--- config.mk ---
export PLATFORM = ihp-sg13g2
export DESIGN_NAME = pipe_skid_reg
export DESIGN_NICKNAME = d
export VERILOG_FILES = /design/src/rtl/pipe_pkg.sv /design/src/rtl/pipe_skid_ctrl.sv /design/src/rtl/pipe_skid_reg.sv
export SDC_FILE = /design/constraint.sdc
export NUM_CORES = 1
export LEC_CHECK = 0
export ABC_CLOCK_PERIOD_IN_PS = 1100
export BUFFER_PORTS_ARGS = -buffer_cell sg13g2_buf_2
export CAP_MARGIN = 0
export CORE_MARGIN = 24
export CORE_UTILIZATION = 55
export DETAILED_ROUTE_END_ITERATION = 7
export PLACE_DENSITY = 0.92
export SLEW_MARGIN = 20
export SYNTH_ARGS = -nofsm -noshare
export SYNTH_HDL_FRONTEND = slang
export SYNTH_SLANG_ARGS = --single-unit
--- constraint.sdc ---
create_clock -name clk -period 1.1 [get_ports clk]
set_input_delay 0.11 -clock clk [delete_from_list [all_inputs] [get_ports clk]]
set_output_delay 0.11 -clock clk [all_outputs]
set_load 0.02 [all_outputs]
--- src/rtl/pipe_pkg.sv ---
// pipe_pkg: shared state encoding, load selects and default bubble payload for the skid stage
package pipe_pkg;

    typedef enum logic [1:0] {
        EMPTY = 2'd0,
        ONE   = 2'd1,
        TWO   = 2'd2
    } state_t;

    typedef enum logic [1:0] {
        MAIN_HOLD,
        MAIN_IN,
        MAIN_SKID,
        MAIN_NOP
    } main_sel_t;

    typedef enum logic [1:0] {
        SKID_HOLD,
        SKID_IN,
        SKID_NOP
    } skid_sel_t;

    // Fill bit for the default bubble payload; replicated to any payload width.
    localparam logic NOP_FILL = 1'b0;

endpackage

--- src/rtl/pipe_skid_ctrl.sv ---
// pipe_skid_ctrl: occupancy state machine and main/skid load selects for the skid register
module pipe_skid_ctrl
    import pipe_pkg::*;
(
    input  logic       clk,
    input  logic       rst,
    input  logic       flush,
    input  logic       in_valid,
    input  logic       out_ready,
    output logic       in_ready,
    output logic       out_valid,
    output logic [1:0] occupancy,
    output main_sel_t  main_sel,
    output skid_sel_t  skid_sel
);

    state_t state_q, state_d;
    logic   in_ready_q, in_ready_d;
    logic   in_fire, out_fire;

    assign in_ready  = in_ready_q;
    assign out_valid = (state_q != EMPTY);
    assign occupancy = (state_q == TWO) ? 2'd2 : (state_q == ONE) ? 2'd1 : 2'd0;

    // Next state and data-load selects; flush overrides every handshake.
    always_comb begin
        state_d  = state_q;
        main_sel = MAIN_HOLD;
        skid_sel = SKID_HOLD;
        in_fire  = in_valid & in_ready_q;
        out_fire = out_valid & out_ready;
        if (flush) begin
            state_d  = EMPTY;
            main_sel = MAIN_NOP;
            skid_sel = SKID_NOP;
        end else begin
            case (state_q)
                EMPTY: begin
                    if (in_fire) begin
                        main_sel = MAIN_IN;
                        state_d  = ONE;
                    end
                end
                ONE: begin
                    if (in_fire && out_fire) begin
                        main_sel = MAIN_IN;
                    end else if (in_fire) begin
                        skid_sel = SKID_IN;
                        state_d  = TWO;
                    end else if (out_fire) begin
                        main_sel = MAIN_NOP;
                        state_d  = EMPTY;
                    end
                end
                TWO: begin
                    if (out_fire) begin
                        main_sel = MAIN_SKID;
                        skid_sel = SKID_NOP;
                        state_d  = ONE;
                    end
                end
                default: begin
                    main_sel = MAIN_NOP;
                    skid_sel = SKID_NOP;
                    state_d  = EMPTY;
                end
            endcase
        end
        in_ready_d = (state_d != TWO);
    end

    // State register; in_ready is registered so it never depends on out_ready combinationally.
    always_ff @(posedge clk) begin
        if (rst) begin
            state_q    <= EMPTY;
            in_ready_q <= 1'b1;
        end else begin
            state_q    <= state_d;
            in_ready_q <= in_ready_d;
        end
    end

endmodule

--- src/rtl/pipe_skid_reg.sv ---
// pipe_skid_reg: two-entry skid pipeline register with flush and bubble (NOP) insertion
module pipe_skid_reg
    import pipe_pkg::*;
#(
    parameter int               WIDTH       = 32,
    parameter logic [WIDTH-1:0] NOP_PAYLOAD = {WIDTH{NOP_FILL}}
) (
    input  logic             clk,
    input  logic             rst,
    input  logic             flush,
    input  logic             in_valid,
    input  logic [WIDTH-1:0] in_data,
    output logic             in_ready,
    output logic             out_valid,
    output logic [WIDTH-1:0] out_data,
    input  logic             out_ready,
    output logic [1:0]       occupancy
);

    main_sel_t        main_sel;
    skid_sel_t        skid_sel;
    logic [WIDTH-1:0] main_q, main_d;
    logic [WIDTH-1:0] skid_q, skid_d;

    pipe_skid_ctrl u_ctrl (
        .clk       (clk),
        .rst       (rst),
        .flush     (flush),
        .in_valid  (in_valid),
        .out_ready (out_ready),
        .in_ready  (in_ready),
        .out_valid (out_valid),
        .occupancy (occupancy),
        .main_sel  (main_sel),
        .skid_sel  (skid_sel)
    );

    assign out_data = main_q;

    // Entry next values chosen by the controller's load selects.
    always_comb begin
        main_d = (main_sel == MAIN_IN)   ? in_data     :
                 (main_sel == MAIN_SKID) ? skid_q      :
                 (main_sel == MAIN_NOP)  ? NOP_PAYLOAD : main_q;
        skid_d = (skid_sel == SKID_IN)   ? in_data     :
                 (skid_sel == SKID_NOP)  ? NOP_PAYLOAD : skid_q;
    end

    // Payload flops; empty entries always hold the bubble payload.
    always_ff @(posedge clk) begin
        if (rst) begin
            main_q <= NOP_PAYLOAD;
            skid_q <= NOP_PAYLOAD;
        end else begin
            main_q <= main_d;
            skid_q <= skid_d;
        end
    end

endmodule
==> results of run 1 <==
## what timing repair did
item	CTS	global route
gates resized for setup	2	14
endpoints found under the hold margin	36	0
setup buffers	0	5
endpoints found under the setup margin	12	45
hold buffers	31	0
pin swaps	0	9
## cell usage in the layout, fill, tap and decap left out, types with 3 or more instances in the layout
master         count
a21oi_1            3
a21oi_2           30
a22oi_1           65
buf_1             20
buf_2             85
buf_4             12
buf_8             19
dfrbpq_1          65
dlygate4sd3_1     31
inv_1             18
nand2b_1          31
nor2_1            37
nor2b_1           32
tiehi             67
## tightest hold or removal path, cell delays in order
cell	delay [ns]
buf_2	0.06
a22oi_1	0.08
a21oi_2	0.07
## how the worst max path moves through the flow
stage                                             from                        end  slack (ns)  depth (start not counted)
after floorplan             u_ctrl.in_ready$_SDFF_PP1_  out_data[10]$_SDFFE_PP0P_        0.04                          5
after global placement    u_ctrl.state_q[0]$_SDFF_PP0_  out_data[25]$_SDFFE_PP0P_        0.06                          6
after detailed placement  u_ctrl.state_q[0]$_SDFF_PP0_  out_data[27]$_SDFFE_PP0P_       -0.02                          6
after CTS                 u_ctrl.state_q[0]$_SDFF_PP0_  out_data[27]$_SDFFE_PP0P_        0.01                          6
after global routing        u_ctrl.in_ready$_SDFF_PP1_    skid_q[11]$_SDFFE_PP0P_       -0.08                          6
final                     u_ctrl.state_q[0]$_SDFF_PP0_  out_data[29]$_SDFFE_PP0P_       -0.02                          6
## layout make-up
cell class | count | area [um2]
clock buffer | 17 | 392
multi-input combinational | 214 | 2220
clock inverter | 13 | 70.8
fill | 344 | 1950
inverter | 6 | 34.5
timing repair buffer | 150 | 1650
sequential | 67 | 3290
tie | 67 | 486
## report_power, final
part	internal, uW	total [uW]	switching [uW]
Sequential	3350	3360	16.8
Clock	1130	1880	748
Combinational	244	501	257
## cell families after synthesis
kind of cell	synth area share, %
multiplexers	0.341
XOR/XNOR	0.248
other	0.124
flip-flops	56.1
AND/OR/NAND/NOR	16.6
buffers and inverters	6.14
AO/OA/AOI/OAI	20.5
## layer usage
| layer | global-route usage [%] | share of wire, % |
|---|---|---|
| Metal2 | 25.0 | 52 |
| Metal3 | 12.1 | 37 |
| Metal4 | 0.923 | 10 |
| Metal5 | 0 | 0.40 |
## stage by stage
step | TNS [ns] | setup WS [ns] | util [%]
after detailed placement | -0.0266 | -0.0196 | 70.1
after global routing | -0.882 | -0.0821 | 80.7
final | -0.0457 | -0.0211 | 80.7
after CTS | 0 | 0.0126 | 79.7
after floorplan | 0 | 0.0398 | -
after global placement | 0 | 0.0609 | 70.1
## registers in the layout (all words and copies together), names as in the netlist
name	flops
out_data	32
skid_q	32
u_ctrl.state_q	2
u_ctrl.in_ready	1
==> qor.yml, run 1 <==
sta:
  drv_fanout: 1
  setup_viol: 5
  worst_pin_slew_ns: 0.250
  post-route-min-period_ns: 1.12
  drv_slew: 0
  hold_viol_final: 0
  worst_slack_ns: -0.0211
  finClkSkew_ns: 0.00560
  fin_hold_ws_ns: 0.0134
  fmax_mhz: 892
  min_period_over_period_pct: 102
  slew_headroom_pct: 90.0
  rsz0062_at_grt: "true"
route:
  drc_errors: 0
  antenna_left: 0
  wl_mm: 15.8
  wl_metal2_mm: 8.25
  wl_metal4_mm: 1.58
  num_vias: 3293
  via_per_inst: 6.17
  wl_metal3_mm: 5.92
  drt-pass1-iter-count: 4
  wl_per_cell_um: 29.6
  drtIter0Drc: 477
setup_path:
  cp_max_fo: 7
  r2r_cells: 6
  reg2reg_to: "out_data[29]$_SDFFE_PP0P_"
  critical_path_class: "register to register"
  end_kind: "register"
  start_kind: "register"
  rrSetupSlack_ns: -0.02
  crit_slowest_cell: "dfrbpq_2"
  max_stage_delay_ns: 0.22
  critPathMostFrequentCell: "buf_1"
  path_delay_family: "buffers and inverters"
  crit_buf_inv: 3
  rr_startpoint: "u_ctrl.state_q[0]$_SDFF_PP0_"
  critical_path_required_ns: 1.32
  path_cells: "buf_1, nor4_2, buf_8, buf_1, a22oi_1, a21oi_2"
  arrival_ns: 1.34
clocking:
  clock-sinks: 67
  cts_buffer_depth: 2
  clkTransAtPathRegs_ns: 0.03
  cts_tree: "built"
  cts_buffers: 17
  htreeDepth: 4
  worstSkewPairLatency_ns: 0.34
  clock-root-buffer: "buf_4"
status:
  status: "complete, but fails checks"
  failed_checks: "fanout limit, setup timing"
floorplanning:
  num_rows: 26
  taps: 0
  dieArea_um2: 22800
  coreArea_um2: 10100
  die_y_um: 151
  die_w_um: 151
  top_level_ports: 73
  start_util_pct: 58.0
synthesis:
  yosysMostFrequentCell: "dfrbpq_1"
  ys_top_cells_by_area: "dfrbpq_1 56%, a22oi_1 12%, a21oi_2 7.4%, nand2b_1 5.1%, nor2b_1 5.0%"
  netlist.area_leader.share_pct: 56.1
  yosysWarnings: 1
  synth_area_leader_cell: "dfrbpq_1"
  synth-main-ff-cell: "dfrbpq_1"
  syn-cell-area_um2: 5850
  synthCells: 317
  synth_common_cells: "67 x dfrbpq_1, 65 x a22oi_1, 39 x nor2_1"
  ys_seq_area_share_pct: 56.1
  ys_seq_elements: 67
  synth_area_per_cell_um2: 18.5
  yosysUniqueCellTypes: 22
grt:
  antenna_found_initial: 0
  overflow: 0
  grt_use_total_pct: 9.08
  grt_pass1_vias: 3168
  grt_pass1_wl_mm: 22.1
  grt_start_max_net_pins: 17
cells_and_area:
  n_antenna_cell: 0
  nets: 560
  instances_no_fill: 534
  final_layout_size_suffix_gt1_share_pct: 29.6
  syn2layout_area_growth_pct: 39.2
  final_area_um2: 8140
worst_hold_path:
  min-delay-start: "in_data[19]"
  hp-class: "input port to register"
  whs_path_depth: 3
  holdPathEnd: "out_data[19]$_SDFFE_PP0P_"
placement:
  place.gp.congestion: 0.484
  placed_area_um2: 7080
  place_hpwl_mm: 9.87
  io_buffers: 72
  post-place-cells: 468
power_and_ir_drop:
  fin_total_pwr_uw: 5740
  irDropWorstVdd_uv: 12100
  power.leakage_uw: 0.194
  pwr_density_cell_nw_per_um2: 705
flow_run:
  cap_violations: 0
Note: power is estimated with default switching activity, not from simulation.
==> inputs of run 2 (changes only) <==
CORE_ASPECT_RATIO = 2   (was unset)
==> qor.yml, run 2 (synthesis gave the netlist of run 1 again) <==
grt:
  antenna_found_initial: 0  # unchanged
  grt_pass1_wl_mm: 19.3  # -13%
  grt_pass1_vias: 2834  # -11%
  grt_start_max_net_pins: 17  # unchanged
  overflow: 0  # unchanged
  grt_use_total_pct: 7.79  # -1.3 points
placement:
  place.gp.congestion: 0.509  # +5.1%
  io_buffers: 72  # unchanged
  post-place-cells: 466  # -0.43%
  place_hpwl_mm: 9.54  # -3.3%
sta:
  slew_headroom_pct: 89.6  # -0.37 points
  hold_viol_final: 0  # unchanged
  rsz0062_at_grt: "false"
  setup-tns-final_ns: 0  # +0.0457 ns
  drv_slew: 0  # unchanged
  worst_pin_slew_ns: 0.260  # +0.00919 ns
  setup_viol: 0  # -5
  min_period_over_period_pct: 94.7  # -7.2 points
  drv_fanout: 1  # unchanged
  finClkSkew_ns: 0.00334  # -0.00227 ns
  fmax_mhz: 960  # +7.6%
  fin_hold_ws_ns: 0.0153  # +0.00188 ns
  post-route-min-period_ns: 1.04  # -0.0794 ns
setup_path:
  worstSetupStartpoint: "u_ctrl.in_ready$_SDFF_PP1_"
  arrival_ns: 1.21  # -0.13 ns
  critical_path_required_ns: 1.27  # -0.05 ns
  cp_max_fo: 8  # +1
  critical_path_class: "register to register"
  cp-endpoint: "out_data[8]$_SDFFE_PP0P_"
  reg2reg_to: "out_data[8]$_SDFFE_PP0P_"
  start_kind: "register"
  rr_startpoint: "u_ctrl.in_ready$_SDFF_PP1_"
  end_kind: "register"
  r2r_cells: 6  # unchanged
  rrSetupSlack_ns: 0.06  # +0.08 ns
status:
  failed_checks: "fanout limit"
  status: "complete, but fails checks"
route:
  wl_per_cell_um: 25.3  # -14%
  num_vias: 2795  # -15%
  antenna_left: 0  # unchanged
  drtIter0Drc: 169  # -65%
  via_per_inst: 5.59  # -9.4%
  drc_errors: 0  # unchanged
  drt-pass1-iter-count: 4  # unchanged
  wl_mm: 12.7  # -20%
clocking:
  cts_buffer_depth: 2  # unchanged
  clkTransAtPathRegs_ns: 0.03  # about the same
  worstSkewPairLatency_ns: 0.29  # -0.05 ns
  cts_buffers: 17  # unchanged
  clock-root-buffer: "buf_8"
  clock-sinks: 67  # unchanged
  cts_tree: "built"
  htreeDepth: 4  # unchanged
worst_hold_path:
  hp-class: "input port to register"
floorplanning:
  die_w_um: 121  # -20%
  num_rows: 37  # +42%
  taps: 0  # unchanged
  die_y_um: 194  # +28%
  top_level_ports: 73  # unchanged
  start_util_pct: 57.7  # -0.24 points
  coreArea_um2: 10100  # +0.41%
  dieArea_um2: 23500  # +2.6%
cells_and_area:
  layout_common_cells: "89 x buf_2, 67 x tiehi, 65 x a22oi_1, 65 x dfrbpq_1, 38 x nor2_1"
  multi_input_area_um2: 2220  # -0.33%
  final.fill_count: 395  # +15%
  n_antenna_cell: 0  # unchanged
  final_layout_size_suffix_gt1_share_pct: 30.2  # +0.61 points
  final_util_pct: 78.3  # -2.4 points
  nets: 526  # -6.1%
  final_common_cell: "buf_2"
  instances_no_fill: 500  # -6.4%
  seqCellArea_um2: 3290  # unchanged
  syn2layout_area_growth_pct: 35.6
power_and_ir_drop:
  comb_power_share_pct: 5.8  # -2.9 points
  power.leakage_uw: 0.204  # +4.9%
  pwr_density_cell_nw_per_um2: 860  # +22%
  p_seq_share_pct: 49.3  # -9.2 points
  p_sw_share_pct: 16.0  # -1.8 points
  p_int_uw: 5730  # +21%
  clock_power_share_pct: 44.9  # +12 points
  p_sw_uw: 1090  # +7.0%
  irDropWorstVdd_uv: 8380  # -31%
  fin_total_pwr_uw: 6830  # +19%
flow_run:
  cap_violations: 0  # unchanged
[run 2: what timing repair did]
| action | in CTS | in global routing |
|---|---|---|
| resized for setup | 2 | 11 |
| setup buffers | 0 | 0 |
| hold buffers | 4 | 0 |
| endpoints found under the hold margin | 4 | 0 |
| endpoints found under the setup margin | 22 | 60 |
| pin swaps | 1 | 1 |
[run 2: critical path: stages, from the launching register on]
cell and delay [ns]:
dfrbpq_1 0.20, nand2_2 0.11, nor4_2 0.17, buf_8 0.13, buf_2 0.13, a22oi_1 0.11, a21oi_2 0.07
[run 2: how the worst min path moves through the flow]
stage,startpoint,end,cells after the start
after floorplan,in_data[0],skid_q[0]$_SDFFE_PP0P_,2
after global placement,rst,out_data[30]$_SDFFE_PP0P_,2
after detailed placement,rst,out_data[30]$_SDFFE_PP0P_,2
after CTS,in_data[7],skid_q[7]$_SDFFE_PP0P_,3
after global routing,in_data[0],skid_q[0]$_SDFFE_PP0P_,3
final,in_data[7],skid_q[7]$_SDFFE_PP0P_,3
[run 2: power by group through the flow]
stage	Combinational (uW)	Sequential, uW	Clock [uW]
2_1_floorplan	222	3410	0
4_1_cts	391	3370	3110
3_5_place_dp	377	3390	0
5_1_grt	435	3370	3210
6_report	397	3370	3060
3_3_place_gp	367	3390	0
[run 2: layout make-up]
| cell class | instances | area share [%] |
|---|---|---|
| inverter | 6 | 0.434 |
| clock buffer | 17 | 9.44 |
| multi-input combinational | 214 | 27.9 |
| clock inverter | 13 | 0.891 |
| tie | 67 | 6.13 |
| sequential | 67 | 41.4 |
| timing repair buffer | 116 | 13.8 |
[run 2: routing by layer]
metal   wire length (um)  track usage (%)
Metal2              7130             21.7
Metal3              4960             10.6
Metal4               548            0.182
Metal5                29                0
[run 2: metrics by stage]
step / instance area (um2) / setup slack (ns)
after floorplan: 6330 / 0.0398
after global placement: 7020 / 0.0612
after detailed placement: 7020 / 0.0116
after CTS: 7910 / 0.00807
after global routing: 7940 / 0.00433
final: 7940 / 0.0583
==> inputs of run 3 (changes only) <==
ABC_CLOCK_PERIOD_IN_PS = 900   (was 1100)
CORE_UTILIZATION = 49   (was 55)
PLACE_DENSITY = unset   (was 0.92)
PLACE_DENSITY_LB_ADDON = 0.12   (was unset)
clock period = 0.9 ns   (was 1.1 ns; I/O delays follow)
==> qor.yml, run 3 (synthesis gave the netlist of run 1 again) <==
sta:
  finClkSkew_ns: 0.00417  # +0.000832 ns
  min_period_over_period_pct: 111  # +16 points
  slew_headroom_pct: 88.4  # -1.3 points
  hold_viol_final: 0  # unchanged
  worst_slack_ns: -0.0990  # -0.157 ns
  drv_fanout: 1  # unchanged
  rsz0062_at_grt: "true"
  drv_slew: 0  # unchanged
  setup_viol: 67  # +67
  fin_hold_ws_ns: 0.00848  # -0.00678 ns
  worst_pin_slew_ns: 0.292  # +0.0322 ns
  fmax_mhz: 1000  # +4.3%
  post-route-min-period_ns: 0.999  # -0.0427 ns
power_and_ir_drop:
  p_seq_share_pct: 48.0  # -1.3 points
  p_sw_share_pct: 16.5  # +0.49 points
  clock_power_share_pct: 44.3  # -0.6 points
  power.leakage_uw: 0.258  # +27%
  pwr_density_cell_nw_per_um2: 948  # +10%
  p_sw_uw: 1410  # +29%
  comb_power_share_pct: 7.7  # +1.9 points
  irDropWorstVdd_uv: 10800  # +29%
  p_int_uw: 7160  # +25%
clocking:
  clkTransAtPathRegs_ns: 0.03  # about the same
  htreeDepth: 4  # unchanged
  cts_buffer_depth: 2  # unchanged
  cts_buffers: 17  # unchanged
  worstSkewPairLatency_ns: 0.29  # about the same
  clock-root-buffer: "buf_8"
  clock-sinks: 67  # unchanged
  cts_tree: "built"
grt:
  grt_use_total_pct: 7.31  # -0.49 points
  overflow: 0  # unchanged
  antenna_found_initial: 0  # unchanged
  grt_pass1_vias: 3048  # +7.6%
  grt_pass1_wl_mm: 20.2  # +4.4%
  grt_start_max_net_pins: 17  # unchanged
cells_and_area:
  final_layout_size_suffix_gt1_share_pct: 31.8  # +1.6 points
  nets: 573  # +8.9%
  final_area_um2: 9050  # +14%
  n_antenna_cell: 0  # unchanged
  layout_common_cells: "80 x buf_2, 67 x tiehi, 65 x a22oi_1"
  final_common_cell: "buf_2"
  instances_no_fill: 547  # +9.4%
  final.fill_count: 451  # +14%
  syn2layout_area_growth_pct: 54.6
flow_run:
  cap_violations: 0  # unchanged
route:
  wl_mm: 13.0  # +2.9%
  antenna_left: 0  # unchanged
  num_vias: 2975  # +6.4%
  drt-pass1-iter-count: 4  # unchanged
  drc_errors: 0  # unchanged
  via_per_inst: 5.44  # -2.7%
  wl_per_cell_um: 23.8  # -5.9%
  drtIter0Drc: 189  # +12%
setup_path:
  reg2reg_to: "out_data[7]$_SDFFE_PP0P_"
  path_cells: "buf_1, nor4_2, buf_8, buf_16, a22oi_1, a21oi_2"
  rr_startpoint: "u_ctrl.state_q[0]$_SDFF_PP0_"
  start_kind: "register"
  arrival_ns: 1.16  # -0.05 ns
  critical_path_required_ns: 1.06  # -0.21 ns
  r2r_cells: 6  # unchanged
  critical_path_class: "register to register"
  max_stage_delay_ns: 0.21  # about the same
  cp_max_fo: 8  # unchanged
  end_kind: "register"
  worstSetupStartpoint: "u_ctrl.state_q[0]$_SDFF_PP0_"
  rrSetupSlack_ns: -0.1  # -0.16 ns
  crit_slowest_cell: "dfrbpq_2"
  cp-endpoint: "out_data[7]$_SDFFE_PP0P_"
floorplanning:
  num_rows: 40  # +8.1%
  dieArea_um2: 25400  # +8.2%
  die_y_um: 203  # +4.5%
  taps: 0  # unchanged
  coreArea_um2: 11700  # +15%
  die_w_um: 125  # +3.6%
  start_util_pct: 50.1  # -7.6 points
  top_level_ports: 73  # unchanged
placement:
  placed_area_um2: 7440  # +6.0%
  place_hpwl_mm: 9.77  # +2.4%
  io_buffers: 72  # unchanged
  preCtsSetupSlack_ns: -0.0980  # -0.110 ns
  place.gp.congestion: 0.522  # +2.6%
  post-place-cells: 482  # +3.4%
status:
  status: "complete, but fails checks"
  failed_checks: "fanout limit, setup timing"
worst_hold_path:
  hp-class: "input port to register"
## run 3: cell types whose count changed in the layout (fill, tap and decap cells not counted), sizes merged
| cell | delta |
|---|---|
| buf | +23 |
| dlygate4sd3 | +24 |
## run 3: power by group through the flow
stage	registers [uW]	logic, uW	clock network, uW
2_1_floorplan	4170	271	0
3_3_place_gp	4150	528	0
3_5_place_dp	4150	535	0
4_1_cts	4120	623	3840
5_1_grt	4120	717	3970
6_report	4120	664	3790
## run 3: worst min path at each step
stage,slack [ns],depth (start not counted),endpoint,start
floorplan,0.20,2,skid_q[0]$_SDFFE_PP0P_,in_data[0]
global placement,0.27,2,out_data[0]$_SDFFE_PP0P_,rst
detailed placement,0.27,2,out_data[0]$_SDFFE_PP0P_,rst
CTS,0.0001,3,skid_q[21]$_SDFFE_PP0P_,in_data[21]
global route,0.004,3,skid_q[4]$_SDFFE_PP0P_,in_data[4]
finish,0.008,3,skid_q[3]$_SDFFE_PP0P_,in_data[3]
## run 3: timing repair
action                                 4_1_cts  5_1_grt
endpoints found under the hold margin       28        0
hold buffers                                28        0
gates resized for setup                     10       25
setup endpoints to repair                   67       67
pin swaps                                   21       25
setup buffers                                4        3
## run 3: area by class of cell
class / count / area, um2 / share of cell area, %
flip-flops and latches: 67 / 3290 / 36.3
inverters: 6 / 36.3 / 0.401
repair buffers: 163 / 2200 / 24.3
clock inverters: 13 / 70.8 / 0.782
clock buffers: 17 / 749 / 8.28
multi-input cells: 214 / 2220 / 24.6
tie cells: 67 / 486 / 5.37
## run 3: worst max-delay path: cells and delay by family, from the launching register on
kind,cells,cell delay [ns]
AO/OA/AOI/OAI,2,0.18
AND/OR/NAND/NOR,1,0.16
buffers and inverters,3,0.32
flip-flops,1,0.21
## run 3: per-stage QoR
step           power, uW  util, %  TNS (ns)
2_1_floorplan       4440        -     -3.90
3_3_place_gp        4680     63.7     -2.46
3_5_place_dp        4680     63.7     -3.59
4_1_cts             8570     75.5     -2.53
5_1_grt             8810     77.4     -6.96
6_report            8570     77.4     -2.89
## run 3: routing by layer
metal	GRT usage, %	wire length (um)	vias up	part of all wire (%)
Metal5	0	0	-	0
Metal4	0	160	0	1.2
Metal3	10.3	5220	38	40
Metal2	20.0	7660	1380	59
Metal1	-	-	1557	-
